[config.mk]
export PLATFORM = asap7
export DESIGN_NAME = pc_sequencer_flat
export DESIGN_NICKNAME = d
export VERILOG_FILES = /design/src/rtl/pc_seq_pkg.sv /design/src/rtl/pc_sequencer_if.sv /design/src/rtl/pc_sequencer_sat_counter.sv /design/src/rtl/pc_sequencer.sv /design/src/flat_wrapper.sv
export SDC_FILE = /design/constraint.sdc
export NUM_CORES = 1
export LEC_CHECK = 0
export BUFFER_PORTS_ARGS = -buffer_cell BUFx2_ASAP7_75t_R
export CAP_MARGIN = 10
export CORE_MARGIN = 0.5
export CORE_UTILIZATION = 40
export CORNER = TC
export CTS_CLUSTER_DIAMETER = 50
export DETAILED_ROUTE_END_ITERATION = 7
export PLACE_DENSITY = 0.69
export SLEW_MARGIN = 20
export SYNTH_ARGS = -nofsm -noshare
export SYNTH_HDL_FRONTEND = slang
export SYNTH_SLANG_ARGS = --single-unit
[constraint.sdc]
# times in ps, capacitances in fF
create_clock -name clk -period 390 [get_ports clk]
set_input_delay 58.5 -clock clk [delete_from_list [all_inputs] [get_ports clk]]
set_output_delay 58.5 -clock clk [all_outputs]
set_load 10 [all_outputs]
[src/rtl/pc_seq_pkg.sv]
// Shared types and constants for the IF-stage program-counter sequencer.
// Latency: n/a (declarations only).
// Backpressure: n/a.
// Contents: the pc_state_t state encoding, the default width and reset PC, the
// next-PC select encoding, and npc_select(), which applies the RUN-state priority
// list (halt > jump > branch > stall > increment).
package pc_seq_pkg;

   localparam int PC_WIDTH_DEF = 32;
   localparam logic [31:0] RESET_PC_DEF = 32'h0000_0000;

   // Plain 2-bit encoding so the values survive unchanged into netlists and dumps.
   typedef logic [1:0] pc_state_t;
   localparam pc_state_t IDLE      = 2'd0;
   localparam pc_state_t RUN       = 2'd1;
   localparam pc_state_t HALT      = 2'd2;
   localparam pc_state_t STEP_WAIT = 2'd3;

   typedef logic [1:0] npc_sel_t;
   localparam npc_sel_t NPC_HOLD = 2'd0;
   localparam npc_sel_t NPC_INC  = 2'd1;
   localparam npc_sel_t NPC_BR   = 2'd2;
   localparam npc_sel_t NPC_JMP  = 2'd3;

   // A redirect beats a stall: the stalled slot is squashed downstream.
   function automatic npc_sel_t npc_select(input logic halt,
                                           input logic jump,
                                           input logic branch,
                                           input logic stall);
      npc_sel_t sel;
      if (halt)        sel = NPC_HOLD;
      else if (jump)   sel = NPC_JMP;
      else if (branch) sel = NPC_BR;
      else if (stall)  sel = NPC_HOLD;
      else             sel = NPC_INC;
      return sel;
   endfunction

endpackage

[src/rtl/pc_sequencer_if.sv]
// Interface bundling the sequencer's control inputs and PC/status outputs.
// Latency: n/a (wires only).
// Backpressure: none; stall_i from the hazard unit is the only hold request.
// Modports:
//   master - the sequencer: consumes control/targets/pc_inc_i, drives pc_o and status.
//   slave  - the pipeline side (incrementer, hazard, branch/jump resolution, debug unit).
interface pc_sequencer_if
   import pc_seq_pkg::*;
#(
   parameter int PC_WIDTH  = PC_WIDTH_DEF,
   parameter int CNT_WIDTH = 32
);
   logic                 enable_i;
   logic [PC_WIDTH-1:0]  pc_inc_i;
   logic                 stall_i;
   logic                 branch_taken_i;
   logic [PC_WIDTH-1:0]  branch_target_i;
   logic                 jump_i;
   logic [PC_WIDTH-1:0]  jump_target_i;
   logic                 halt_i;
   logic                 step_i;
   logic [PC_WIDTH-1:0]  pc_o;
   logic                 fetch_valid_o;
   logic                 halted_o;
   logic [CNT_WIDTH-1:0] fetch_cnt_o;

   modport master (
      input  enable_i, pc_inc_i, stall_i, branch_taken_i, branch_target_i,
             jump_i, jump_target_i, halt_i, step_i,
      output pc_o, fetch_valid_o, halted_o, fetch_cnt_o
   );

   modport slave (
      output enable_i, pc_inc_i, stall_i, branch_taken_i, branch_target_i,
             jump_i, jump_target_i, halt_i, step_i,
      input  pc_o, fetch_valid_o, halted_o, fetch_cnt_o
   );
endinterface

[src/rtl/pc_sequencer_sat_counter.sv]
// Saturating up-counter: counts inc pulses, sticks at all-ones, clear wins over inc.
// Latency: 1 cycle from inc/clear to count.
// Backpressure: none; an inc while saturated is dropped.
// Ports: clk, clear (synchronous), inc, count[WIDTH-1:0].
module sat_counter #(
   parameter int WIDTH = 32
) (
   input  logic             clk,
   input  logic             clear,
   input  logic             inc,
   output logic [WIDTH-1:0] count
);

   always_ff @(posedge clk) begin
      if (clear) begin
         count <= '0;
      end else if (inc && !(&count)) begin
         count <= count + WIDTH'(1);
      end
   end

endmodule

[src/rtl/pc_sequencer.sv]
// Program-counter register and fetch sequencer of the IF stage.
// Latency: a redirect/increment sampled at edge N appears on pc_o after edge N; all outputs registered.
// Backpressure: stall_i holds the PC (redirects still apply); halt is sticky until reset_n.
// Ports: clk, reset_n (synchronous, active-low), bus (pc_sequencer_if.master):
//   control/targets in (enable_i, stall_i, branch_*, jump_*, halt_i, step_i, pc_inc_i),
//   pc_o, fetch_valid_o, halted_o, fetch_cnt_o out.
// Build option: PC_STEP_EN - the run state becomes STEP_WAIT and the PC makes one
// update per cycle with step_i high; without it step_i is ignored.
module pc_sequencer
   import pc_seq_pkg::*;
#(
   parameter int                  PC_WIDTH  = PC_WIDTH_DEF,
   parameter logic [PC_WIDTH-1:0] RESET_PC  = PC_WIDTH'(RESET_PC_DEF),
   parameter int                  CNT_WIDTH = 32
) (
   input  logic              clk,
   input  logic              reset_n,
   pc_sequencer_if.master    bus
);

`ifdef PC_STEP_EN
   localparam pc_state_t ACTIVE = STEP_WAIT;
`else
   localparam pc_state_t ACTIVE = RUN;
`endif

   pc_state_t           state;
   pc_state_t           state_nxt;
   npc_sel_t            sel;
   logic                active;
   logic                fetch_valid_nxt;
   logic [PC_WIDTH-1:0] pc;
   logic [PC_WIDTH-1:0] pc_nxt;
   logic                fetch_valid;
   logic                halted;
   logic                unused_step;

   // In the default build every RUN cycle may update; in step mode only step_i cycles do.
`ifdef PC_STEP_EN
   assign active      = bus.step_i;
   assign unused_step = 1'b0;
`else
   assign active      = 1'b1;
   assign unused_step = bus.step_i;
`endif

   always_comb begin
      state_nxt = state;
      sel       = NPC_HOLD;
      case (state)
         IDLE: begin
            // The PC does not move on the edge that starts execution.
            if (bus.enable_i) state_nxt = ACTIVE;
         end
         ACTIVE: begin
            if (active) begin
               sel = npc_select(bus.halt_i, bus.jump_i, bus.branch_taken_i, bus.stall_i);
               if (bus.halt_i) begin
                  state_nxt = HALT;
               end else if (!bus.enable_i) begin
                  // Leaving run: a pending redirect still lands, a plain increment does not.
                  state_nxt = IDLE;
                  if (sel == NPC_INC) sel = NPC_HOLD;
               end
            end else if (!bus.enable_i) begin
               state_nxt = IDLE;
            end
         end
         HALT: begin
            state_nxt = HALT;
         end
         default: begin
            state_nxt = IDLE;
         end
      endcase
   end

   always_comb begin
      case (sel)
         NPC_INC: pc_nxt = bus.pc_inc_i;
         NPC_BR:  pc_nxt = bus.branch_target_i;
         NPC_JMP: pc_nxt = bus.jump_target_i;
         default: pc_nxt = pc;
      endcase
   end

   // fetch_valid describes the cycle that follows the edge: registered view of
   // "in run and not stalled". In step mode only an actual step cycle fetches.
`ifdef PC_STEP_EN
   assign fetch_valid_nxt = (state == ACTIVE) && (state_nxt == ACTIVE) && active && !bus.stall_i;
`else
   assign fetch_valid_nxt = (state_nxt == ACTIVE) && !bus.stall_i;
`endif

   always_ff @(posedge clk) begin
      if (!reset_n) begin
         state       <= IDLE;
         pc          <= RESET_PC;
         fetch_valid <= 1'b0;
         halted      <= 1'b0;
      end else begin
         state       <= state_nxt;
         pc          <= pc_nxt;
         fetch_valid <= fetch_valid_nxt;
         halted      <= (state_nxt == HALT);
      end
   end

   // Every PC load counts, including a redirect to the current address.
   sat_counter #(
      .WIDTH (CNT_WIDTH)
   ) u_fetch_cnt (
      .clk   (clk),
      .clear (!reset_n),
      .inc   (sel != NPC_HOLD),
      .count (bus.fetch_cnt_o)
   );

   assign bus.pc_o          = pc;
   assign bus.fetch_valid_o = fetch_valid;
   assign bus.halted_o      = halted;

endmodule

[src/flat_wrapper.sv]
// flat-port wrapper written by rule: the top's interface ports become plain ports
module pc_sequencer_flat import pc_seq_pkg::*;
#(
   parameter int                  PC_WIDTH  = PC_WIDTH_DEF,
   parameter logic [PC_WIDTH-1:0] RESET_PC  = PC_WIDTH'(RESET_PC_DEF),
   parameter int                  CNT_WIDTH = 32
)
  (clk, reset_n, bus_enable_i, bus_pc_inc_i, bus_stall_i, bus_branch_taken_i, bus_branch_target_i, bus_jump_i, bus_jump_target_i, bus_halt_i, bus_step_i, bus_pc_o, bus_fetch_valid_o, bus_halted_o, bus_fetch_cnt_o);
  pc_sequencer_if #(.PC_WIDTH(PC_WIDTH), .CNT_WIDTH(CNT_WIDTH)) bus_i ();
  input  logic clk;
  input  logic reset_n;
  input wire logic [$bits(bus_i.enable_i)-1:0] bus_enable_i;
  input wire logic [$bits(bus_i.pc_inc_i)-1:0] bus_pc_inc_i;
  input wire logic [$bits(bus_i.stall_i)-1:0] bus_stall_i;
  input wire logic [$bits(bus_i.branch_taken_i)-1:0] bus_branch_taken_i;
  input wire logic [$bits(bus_i.branch_target_i)-1:0] bus_branch_target_i;
  input wire logic [$bits(bus_i.jump_i)-1:0] bus_jump_i;
  input wire logic [$bits(bus_i.jump_target_i)-1:0] bus_jump_target_i;
  input wire logic [$bits(bus_i.halt_i)-1:0] bus_halt_i;
  input wire logic [$bits(bus_i.step_i)-1:0] bus_step_i;
  output wire logic [$bits(bus_i.pc_o)-1:0] bus_pc_o;
  output wire logic [$bits(bus_i.fetch_valid_o)-1:0] bus_fetch_valid_o;
  output wire logic [$bits(bus_i.halted_o)-1:0] bus_halted_o;
  output wire logic [$bits(bus_i.fetch_cnt_o)-1:0] bus_fetch_cnt_o;
  assign bus_i.enable_i = bus_enable_i;
  assign bus_i.pc_inc_i = bus_pc_inc_i;
  assign bus_i.stall_i = bus_stall_i;
  assign bus_i.branch_taken_i = bus_branch_taken_i;
  assign bus_i.branch_target_i = bus_branch_target_i;
  assign bus_i.jump_i = bus_jump_i;
  assign bus_i.jump_target_i = bus_jump_target_i;
  assign bus_i.halt_i = bus_halt_i;
  assign bus_i.step_i = bus_step_i;
  assign bus_pc_o = bus_i.pc_o;
  assign bus_fetch_valid_o = bus_i.fetch_valid_o;
  assign bus_halted_o = bus_i.halted_o;
  assign bus_fetch_cnt_o = bus_i.fetch_cnt_o;
  pc_sequencer #(.PC_WIDTH(PC_WIDTH), .RESET_PC(RESET_PC), .CNT_WIDTH(CNT_WIDTH)) u_core (.clk(clk), .reset_n(reset_n), .bus(bus_i));
endmodule
# Word level (Yosys, flattened, before mapping)
# Cells that the tools add are included.
# W data, S select, Z words.
dict set report totals {
  reg_bits 68
  in_bits 104
  out_inout_bits 66
  word_cells 36
}
dict set report classes {
  muxes 14
  n_reduce_logical 8
  eq_ne 8
  add_sub_neg 1
}
# cell n
set ops {}
lappend ops {{$pmux W32 S3} 1}
lappend ops {{$add A32 B1 Y32 const B} 1}
lappend ops {{$reduce_and A32 Y1} 1}
lappend ops {{$mux W2} 11}
lappend ops {{$eq A2 B1 Y1 const B} 4}
lappend ops {{$eq A2 B2 Y1 const B} 4}
lappend ops {{$pmux W2 S3} 1}
lappend ops {{$reduce_bool A3 Y1} 1}
lappend ops {{$logic_and A1 B1 Y1} 2}
lappend ops {{$logic_not A1 Y1} 2}
lappend ops {{$logic_not A2 Y1} 1}
lappend ops {{$reduce_bool A2 Y1} 1}
lappend ops {{$mux W1} 1}

# Logic depth before layout (Yosys ltp)
# Gate-level depths: netlist of the first run.
dict set report logic_depth {
  ltp_word 12
  ltp_mapped 8
  depth_no_buf 6
}

# By module
# A second synthesis of the first run with hierarchy kept.
dict set report hier_totals {
  cells_unflattened 401
  hier_area_um2 53.334
}
# module area_each_um2 n_inst seq_area_each_um2 cells_each
set modules_own_cells {}
lappend modules_own_cells {pc_sequencer 28.387 1 10.206 205}
lappend modules_own_cells {sat_counter 24.946 1 9.331 196}

# Worst setup path before layout of the first run
# OpenSTA, ideal clock, no wires.
dict set report synth_path {
  path_kind {reg-to-reg}
  from {register u_core.u_fetch_cnt.count[0]}
  to {register u_core.u_fetch_cnt.count[17]}
  arrival_ps 310.1
  setup_slack_ps 58.5
  path_stages_with_launch 8
  period_less_slack_ps 331.5
  path_cell_list {DFFHQNx1 -> OR4x1 -> OR3x1 -> OR5x1 -> OR3x1 -> BUFx6f -> OR3x1 -> AOI221x1}
}
dict set report synth_between {
  elab_chain_cells 3
  elab_cells_between_ends 4
  cone_classes {add/sub (1); reduce/logical (3)}
}
# item line
set synth_lines {}
lappend synth_lines {{start: declaration} pc_sequencer_sat_counter.sv:11} ;# output logic [WIDTH-1:0] count
lappend synth_lines {{start signal: assignment} pc_sequencer_sat_counter.sv:18} ;# count <= count + WIDTH'(1);
lappend synth_lines {{parallel branches: the longest is 3 deep, another holds $add A32 B1 Y32} n/a}
# Parallel ways; which one is timed is not known.
# A chain may end at the register's enable or synchronous reset.

# Final worst setup path of the first run
# Same ends and word-level chain as after synthesis.

==> flow_metrics.env, run 1 <==
export IMPL_status="complete, no violations"
export IMPL_p_per_area_nw_per_um2=6880
export IMPL_hold_violations=0
export IMPL_regToRegSetupSlack_ps=35
export IMPL_fin_crit_ps=355
export IMPL_dp_slack_ps=39.2
export IMPL_n_antenna_cell=0
export IMPL_area_growth_pct=30.2
export IMPL_rsz0062_at_grt="false"
export IMPL_synthCells=386
export IMPL_p_comb_share_pct=19.0
export IMPL_holdCritPathClass="primary input to register"
export IMPL_grt_pass1_vias=4322
export IMPL_grt_usage_pct=9.53
export IMPL_synth_nets=490
export IMPL_cp_startpoint="u_core.u_fetch_cnt.count[0]"
export IMPL_critical_path_class="register to register"
export IMPL_multi_input_area_um2=24.8
export IMPL_remaining_drc_errors=0
export IMPL_p_leak_uw=0.0613
export IMPL_yosys_area_top_type="DFFHQNx1"
export IMPL_cpMostUsedCell="OR3x1"
export IMPL_vias=4301
export IMPL_hold_ws_ps=27.3
export IMPL_fmax_ghz=2.82
export IMPL_cts_tree="done"
export IMPL_clkSinkCount=67
export IMPL_p_int_uw=330
export IMPL_final_setup_tns_ps=0
export IMPL_p_sw_uw=115
export IMPL_numCtsBuffers=9
export IMPL_path_clk_slew_ps=21
export IMPL_yosysWarnings=1
export IMPL_overflow=0
export IMPL_synth_most_common_cell="INVx1"
export IMPL_avgRoutedWirePerCell_um=1.78
export IMPL_fin_nets=648
export IMPL_die_x_um=12.2
export IMPL_drtAntennaViolNets=0
export IMPL_cp_data_required_time_ps=438
export IMPL_slowest_stage="DFFHQNx1"
export IMPL_clk_latency_ps=62
export IMPL_clockBufferDepth=2
export IMPL_max_stage_delay_ps=70
export IMPL_drive_gt1_share_pct=53.0
export IMPL_cts_resized=0
export IMPL_rows=41
export IMPL_root_buffer="BUFx4"
export IMPL_fill_cells=672
export IMPL_clock_skew_ps=3.89
export IMPL_post_place_cells=615
export IMPL_die_area_um2=148
export IMPL_seq_area_frac_synth_pct=39.3
export IMPL_gp_congestion=0.550
export IMPL_finalSetupViolCount=0
export IMPL_ios=170
export IMPL_timing_rr_end="u_core.u_fetch_cnt.count[17]"
export IMPL_critPathLaunchType="register"
export IMPL_start_util_pct=40.6
export IMPL_max_slew_margin_pct=56.8
export IMPL_synth_top_area_share_pct=39.3
export IMPL_cp_cell_sequence="OR4x1 > OR3x1 > OR5x1 > OR3x1 > OR3x1 > AOI221x1"
export IMPL_clkPwrFrac_pct=33.3
export IMPL_synth_cell_area_um2=49.7
export IMPL_hold_buffers=0
export IMPL_synth_area_leaders="DFFHQNx1, AO222x2, OA211x2, AO21x1, INVx1"
export IMPL_p_sw_share_pct=25.9
export IMPL_p_seq_share_pct=47.7
export IMPL_port_buffers=168
export IMPL_grt_pass1_wl_um=1860
export IMPL_irDropWorstVdd_mv=3.18
export IMPL_postCtsSetupBuffers=0
export IMPL_crit_end="u_core.u_fetch_cnt.count[17]"
export IMPL_grt_max_degree=38
export IMPL_cp_depth=6
export IMPL_drv_cap=0
export IMPL_reg2regPathDepth=6
export IMPL_fin_crit_sh_pct=90.9
export IMPL_critPathMaxFanout=7
export IMPL_vias_per_cell=6.82
export IMPL_fin_ws_ps=35.4
export IMPL_yosys_cell_types_count=22
export IMPL_drt_pass1_iter_count=4
export IMPL_drv_slew=0
export IMPL_cts_htree_levels=3
export IMPL_critPathTopFamily="simple AND/OR/NAND/NOR gates"
export IMPL_synth_seq_cells=67
export IMPL_ys_top_cells_by_count="INVx1, DFFHQNx1, OA211x2, AO21x1, AO222x2"
export IMPL_seq_area_um2=19.5
export IMPL_drt_iter0_drc=100
export IMPL_tightestPinTransition_ps=138
export IMPL_die_height_um=12.2
export IMPL_cp_num_buf_inv=0
export IMPL_crit_path_end_kind="register"
export IMPL_detailed_place_hpwl_um=841
export IMPL_hold_depth=3
export IMPL_coreArea_um2=123
export IMPL_final_cells=631
export IMPL_ys_flop_type="DFFHQNx1"
export IMPL_wl_um=1120
export IMPL_synth_async_reset_ratio_pct=0
export IMPL_avgSynthCellArea_um2=0.129
export IMPL_rr_startpoint="u_core.u_fetch_cnt.count[0]"
export IMPL_arrival_ps=402
## kinds of logic after synthesis
logic type / count (synthesis) / synth area share (%)
and+or+nand+nor: 85 / 16.1
AOI/OAI and AO/OA: 122 / 30.4
DFF: 67 / 39.3
xor gates and xnor gates: 10 / 3.22
buffers and inverters: 102 / 11.0
## worst min-delay path, delay by kind of cell
kind | cells | cell delay [ps]
and+or+nand+nor | 1 | 22
buffers and inverters | 2 | 24
## how the worst min path moves through the flow
stage / from / slack, ps / to
CTS: bus_stall_i / 24 / u_core.bus.fetch_valid_o
floorplan: u_core.u_fetch_cnt.count[31] / 54 / u_core.u_fetch_cnt.count[31]
global placement: u_core.u_fetch_cnt.count[31] / 59 / u_core.u_fetch_cnt.count[31]
global route: bus_stall_i / 22 / u_core.bus.fetch_valid_o
finish: bus_stall_i / 27 / u_core.bus.fetch_valid_o
detailed placement: u_core.u_fetch_cnt.count[31] / 60 / u_core.u_fetch_cnt.count[31]
## cell usage in the layout, fill, tap and decap left out, types with 9 or more instances in the layout
master / instances
AND2x2: 12
BUFx2: 171
BUFx4: 9
INVx1: 71
AND3x1: 19
DFFHQNx1: 67
OR3x1: 18
OAI21x1: 13
OA211x2: 37
AO21x1: 36
XNOR2x2: 10
OR4x1: 17
BUFx3: 9
AO222x2: 32
## through the flow
step                total power, uW  cell area (um^2)  utilization, %
floorplan                       279              49.7               -
global placement                305              63.0            51.4
detailed placement              306              63.0            51.4
CTS                             450              64.7            52.8
global route                    459              64.7            52.8
finish                          445              64.7            52.8
## state kept, by name, summed over array words and instances, names as in the netlist
| register | flops |
|---|---|
| u_core.u_fetch_cnt.count | 32 |
| u_core.bus.fetch_valid_o | 1 |
| u_core.bus.pc_o | 32 |
| u_core.state | 2 |
## power groups by stage
stage                     clock network, uW  logic, uW  registers [uW]
after floorplan                           0       58.8             221
after global placement                    0       84.4             221
after detailed placement                  0       85.0             221
after CTS                               152       85.1             212
after global routing                    158       88.3             212
final                                   148       84.6             212
## cell type report
cell class	instances	area share [%]
Sequential cell	67	30.2
Tap cell	82	3.69
Timing Repair Buffer	178	20.4
Inverter	71	4.80
Multi-Input combinational cell	217	38.2
Clock buffer	16	2.75
## routing by layer
| layer | GRT usage (%) | routed length (um) | vias to the layer above | share of wire (%) |
|---|---|---|---|---|
| M1 | - | - | 1718 | - |
| M2 | 20.7 | 435 | 2177 | 39 |
| M3 | 17.8 | 501 | 311 | 45 |
| M4 | 4.85 | 128 | 95 | 11 |
| M5 | 3.80 | 56 | 0 | 5.0 |
| M6 | 0 | 0 | 0 | 0 |
| M7 | 0 | 0 | - | 0 |
(Power assumes the default switching activity.)
==> run 2, diff against run 1 <==
- CORE_MARGIN: 0.5 -> not set
==> run 2 against run 1 <==
  * Clock skew rose by 0.071 ps
  * Critical path depth unchanged
  * Core utilization down 0.47 points
  * Non-clock buffer count is the same
  * Final cell count down 0.16%
  * Routed wire length rose by 7.2%
  * Count of clock-buffer cells in the layout down 2
  * Via count down 1.6%
  * Cell area shrank 0.41%
  * Hold slack worse by 1.1 ps
  * Sequential share of layout area is 0.12 points higher
==> flow_metrics.env, run 2 (synthesis results as in run 1) <==
export IMPL_coreArea_um2=123
export IMPL_p_leak_uw=0.0608
export IMPL_totalPowerFinal_uw=434
export IMPL_vias_per_cell=6.72
export IMPL_remaining_drc_errors=0
export IMPL_final_cells=630
export IMPL_die_area_um2=173
export IMPL_seq_area_um2=19.5
export IMPL_critical_path_class="register to register"
export IMPL_rows=41
export IMPL_clkSinkCount=67
export IMPL_dp_slack_ps=37.4
export IMPL_p_sw_uw=117
export IMPL_p_int_uw=318
export IMPL_final_setup_tns_ps=0
export IMPL_p_per_area_nw_per_um2=6730
export IMPL_critPathMaxFanout=7
export IMPL_cp_data_required_time_ps=438
export IMPL_rsz0062_at_grt="false"
export IMPL_drt_pass1_iter_count=6
export IMPL_hold_end="u_core.bus.fetch_valid_o"
export IMPL_p_seq_share_pct=48.9
export IMPL_clockBufferDepth=2
export IMPL_cts_htree_levels=3
export IMPL_gp_congestion=0.540
export IMPL_overflow=0
export IMPL_detailed_place_hpwl_um=912
export IMPL_multi_input_area_um2=24.8
export IMPL_p_comb_share_pct=19.5
export IMPL_numCtsBuffers=9
export IMPL_drtAntennaViolNets=0
export IMPL_ios=170
export IMPL_fin_ws_ps=35.0
export IMPL_fin_crit_sh_pct=91.0
export IMPL_vias=4232
export IMPL_drive_gt1_share_pct=52.9
export IMPL_die_height_um=13.2
export IMPL_root_buffer="BUFx4"
export IMPL_timing_rr_end="u_core.u_fetch_cnt.count[17]"
export IMPL_clock_skew_ps=3.97
export IMPL_placed_cell_area_um2=62.9
export IMPL_layout_commonest_cell="BUFx2"
export IMPL_hold_buffers=0
export IMPL_arrival_ps=403
export IMPL_rr_startpoint="u_core.u_fetch_cnt.count[2]"
export IMPL_die_x_um=13.2
export IMPL_finalSetupViolCount=0
export IMPL_grt_pass1_vias=4102
export IMPL_path_clk_slew_ps=22
export IMPL_irDropWorstVdd_mv=4.46
export IMPL_cts_resized=0
export IMPL_drv_cap=0
export IMPL_drv_slew=0
export IMPL_drt_iter0_drc=131
export IMPL_final_cell_mix="BUFx2, INVx1, DFFHQNx1"
export IMPL_final_cell_area_um2=64.5
export IMPL_reg2regPathDepth=6
export IMPL_fill_cells=673
export IMPL_hold_depth=3
export IMPL_avgRoutedWirePerCell_um=1.91
export IMPL_tightestPinTransition_ps=167
export IMPL_fin_nets=648
export IMPL_grt_usage_pct=8.31
export IMPL_regToRegSetupSlack_ps=35
export IMPL_grt_pass1_wl_um=1880
export IMPL_clkPwrFrac_pct=31.6
export IMPL_area_growth_pct=29.6
export IMPL_min_from="bus_stall_i"
export IMPL_grt_max_degree=56
export IMPL_holdCritPathClass="primary input to register"
export IMPL_crit_path_end_kind="register"
export IMPL_start_util_pct=40.4
export IMPL_fin_crit_ps=355
export IMPL_n_antenna_cell=0
export IMPL_hold_violations=0
export IMPL_p_sw_share_pct=26.8
export IMPL_clk_latency_ps=62
export IMPL_fmax_ghz=2.82
export IMPL_cts_tree="done"
export IMPL_max_slew_margin_pct=47.7
export IMPL_critPathLaunchType="register"
export IMPL_post_place_cells=615
export IMPL_port_buffers=168
export IMPL_postCtsSetupBuffers=0
export IMPL_status="complete, no violations"
export IMPL_wl_um=1200
-- run 2: cell types whose count changed in the layout (fill, tap and decap cells not counted), sizes merged --
cell,before,now
BUF,194,192
INV,71,72
-- run 2: worst max-delay path by stage --
stage | end | from | slack, ps | cells past startpoint
3_5_place_dp | u_core.u_fetch_cnt.count[15] | u_core.u_fetch_cnt.count[0] | 37 | 6
5_1_grt | u_core.u_fetch_cnt.count[17] | u_core.u_fetch_cnt.count[2] | 24 | 6
4_1_cts | u_core.u_fetch_cnt.count[17] | u_core.u_fetch_cnt.count[2] | 35 | 6
3_3_place_gp | u_core.u_fetch_cnt.count[15] | u_core.u_fetch_cnt.count[0] | 41 | 6
6_report | u_core.u_fetch_cnt.count[17] | u_core.u_fetch_cnt.count[2] | 35 | 6
2_1_floorplan | u_core.u_fetch_cnt.count[17] | u_core.u_fetch_cnt.count[0] | 59 | 7
-- run 2: critical path, cell delays in order (launching register included) --
cell	delay [ps]
DFFHQNx1	67
OR4x1	58
OR3x1	42
OR5x1	58
OR3x1	55
OR3x1	41
AOI221x1	17
-- run 2: final cells by class --
cell class / instances / area share (%)
tap: 82 / 3.71
inverter: 71 / 4.82
clock buffer: 14 / 2.33
clock inverter: 1 / 0.113
sequential: 67 / 30.3
timing repair buffer: 178 / 20.3
multi-input combinational: 217 / 38.4
-- run 2: power groups by stage --
stage | Combinational (uW) | Sequential, uW | Clock, uW
after detailed placement | 84.9 | 221 | 0
after global placement | 84.3 | 221 | 0
final | 84.6 | 212 | 137
after CTS | 85.0 | 212 | 140
after floorplan | 58.8 | 221 | 0
after global routing | 87.9 | 212 | 146
-- run 2: per-stage QoR --
stage          utilization (%)  hold slack [ps]
2_1_floorplan                -             54.2
3_3_place_gp              51.1             59.3
3_5_place_dp              51.1             61.6
4_1_cts                   52.4             24.8
5_1_grt                   52.4             23.2
6_report                  52.4             26.2
-- run 2: per-layer routing --
| metal | vias up | routed length (um) | global-route usage [%] |
|---|---|---|---|
| M2 | 2137 | 446 | 16.9 |
| M4 | 91 | 162 | 6.43 |
| M3 | 287 | 519 | 14.5 |
| M6 | 0 | 0 | 0 |
| M1 | 1717 | - | - |
| M5 | 0 | 74 | 3.60 |
| M7 | - | 0 | 0 |
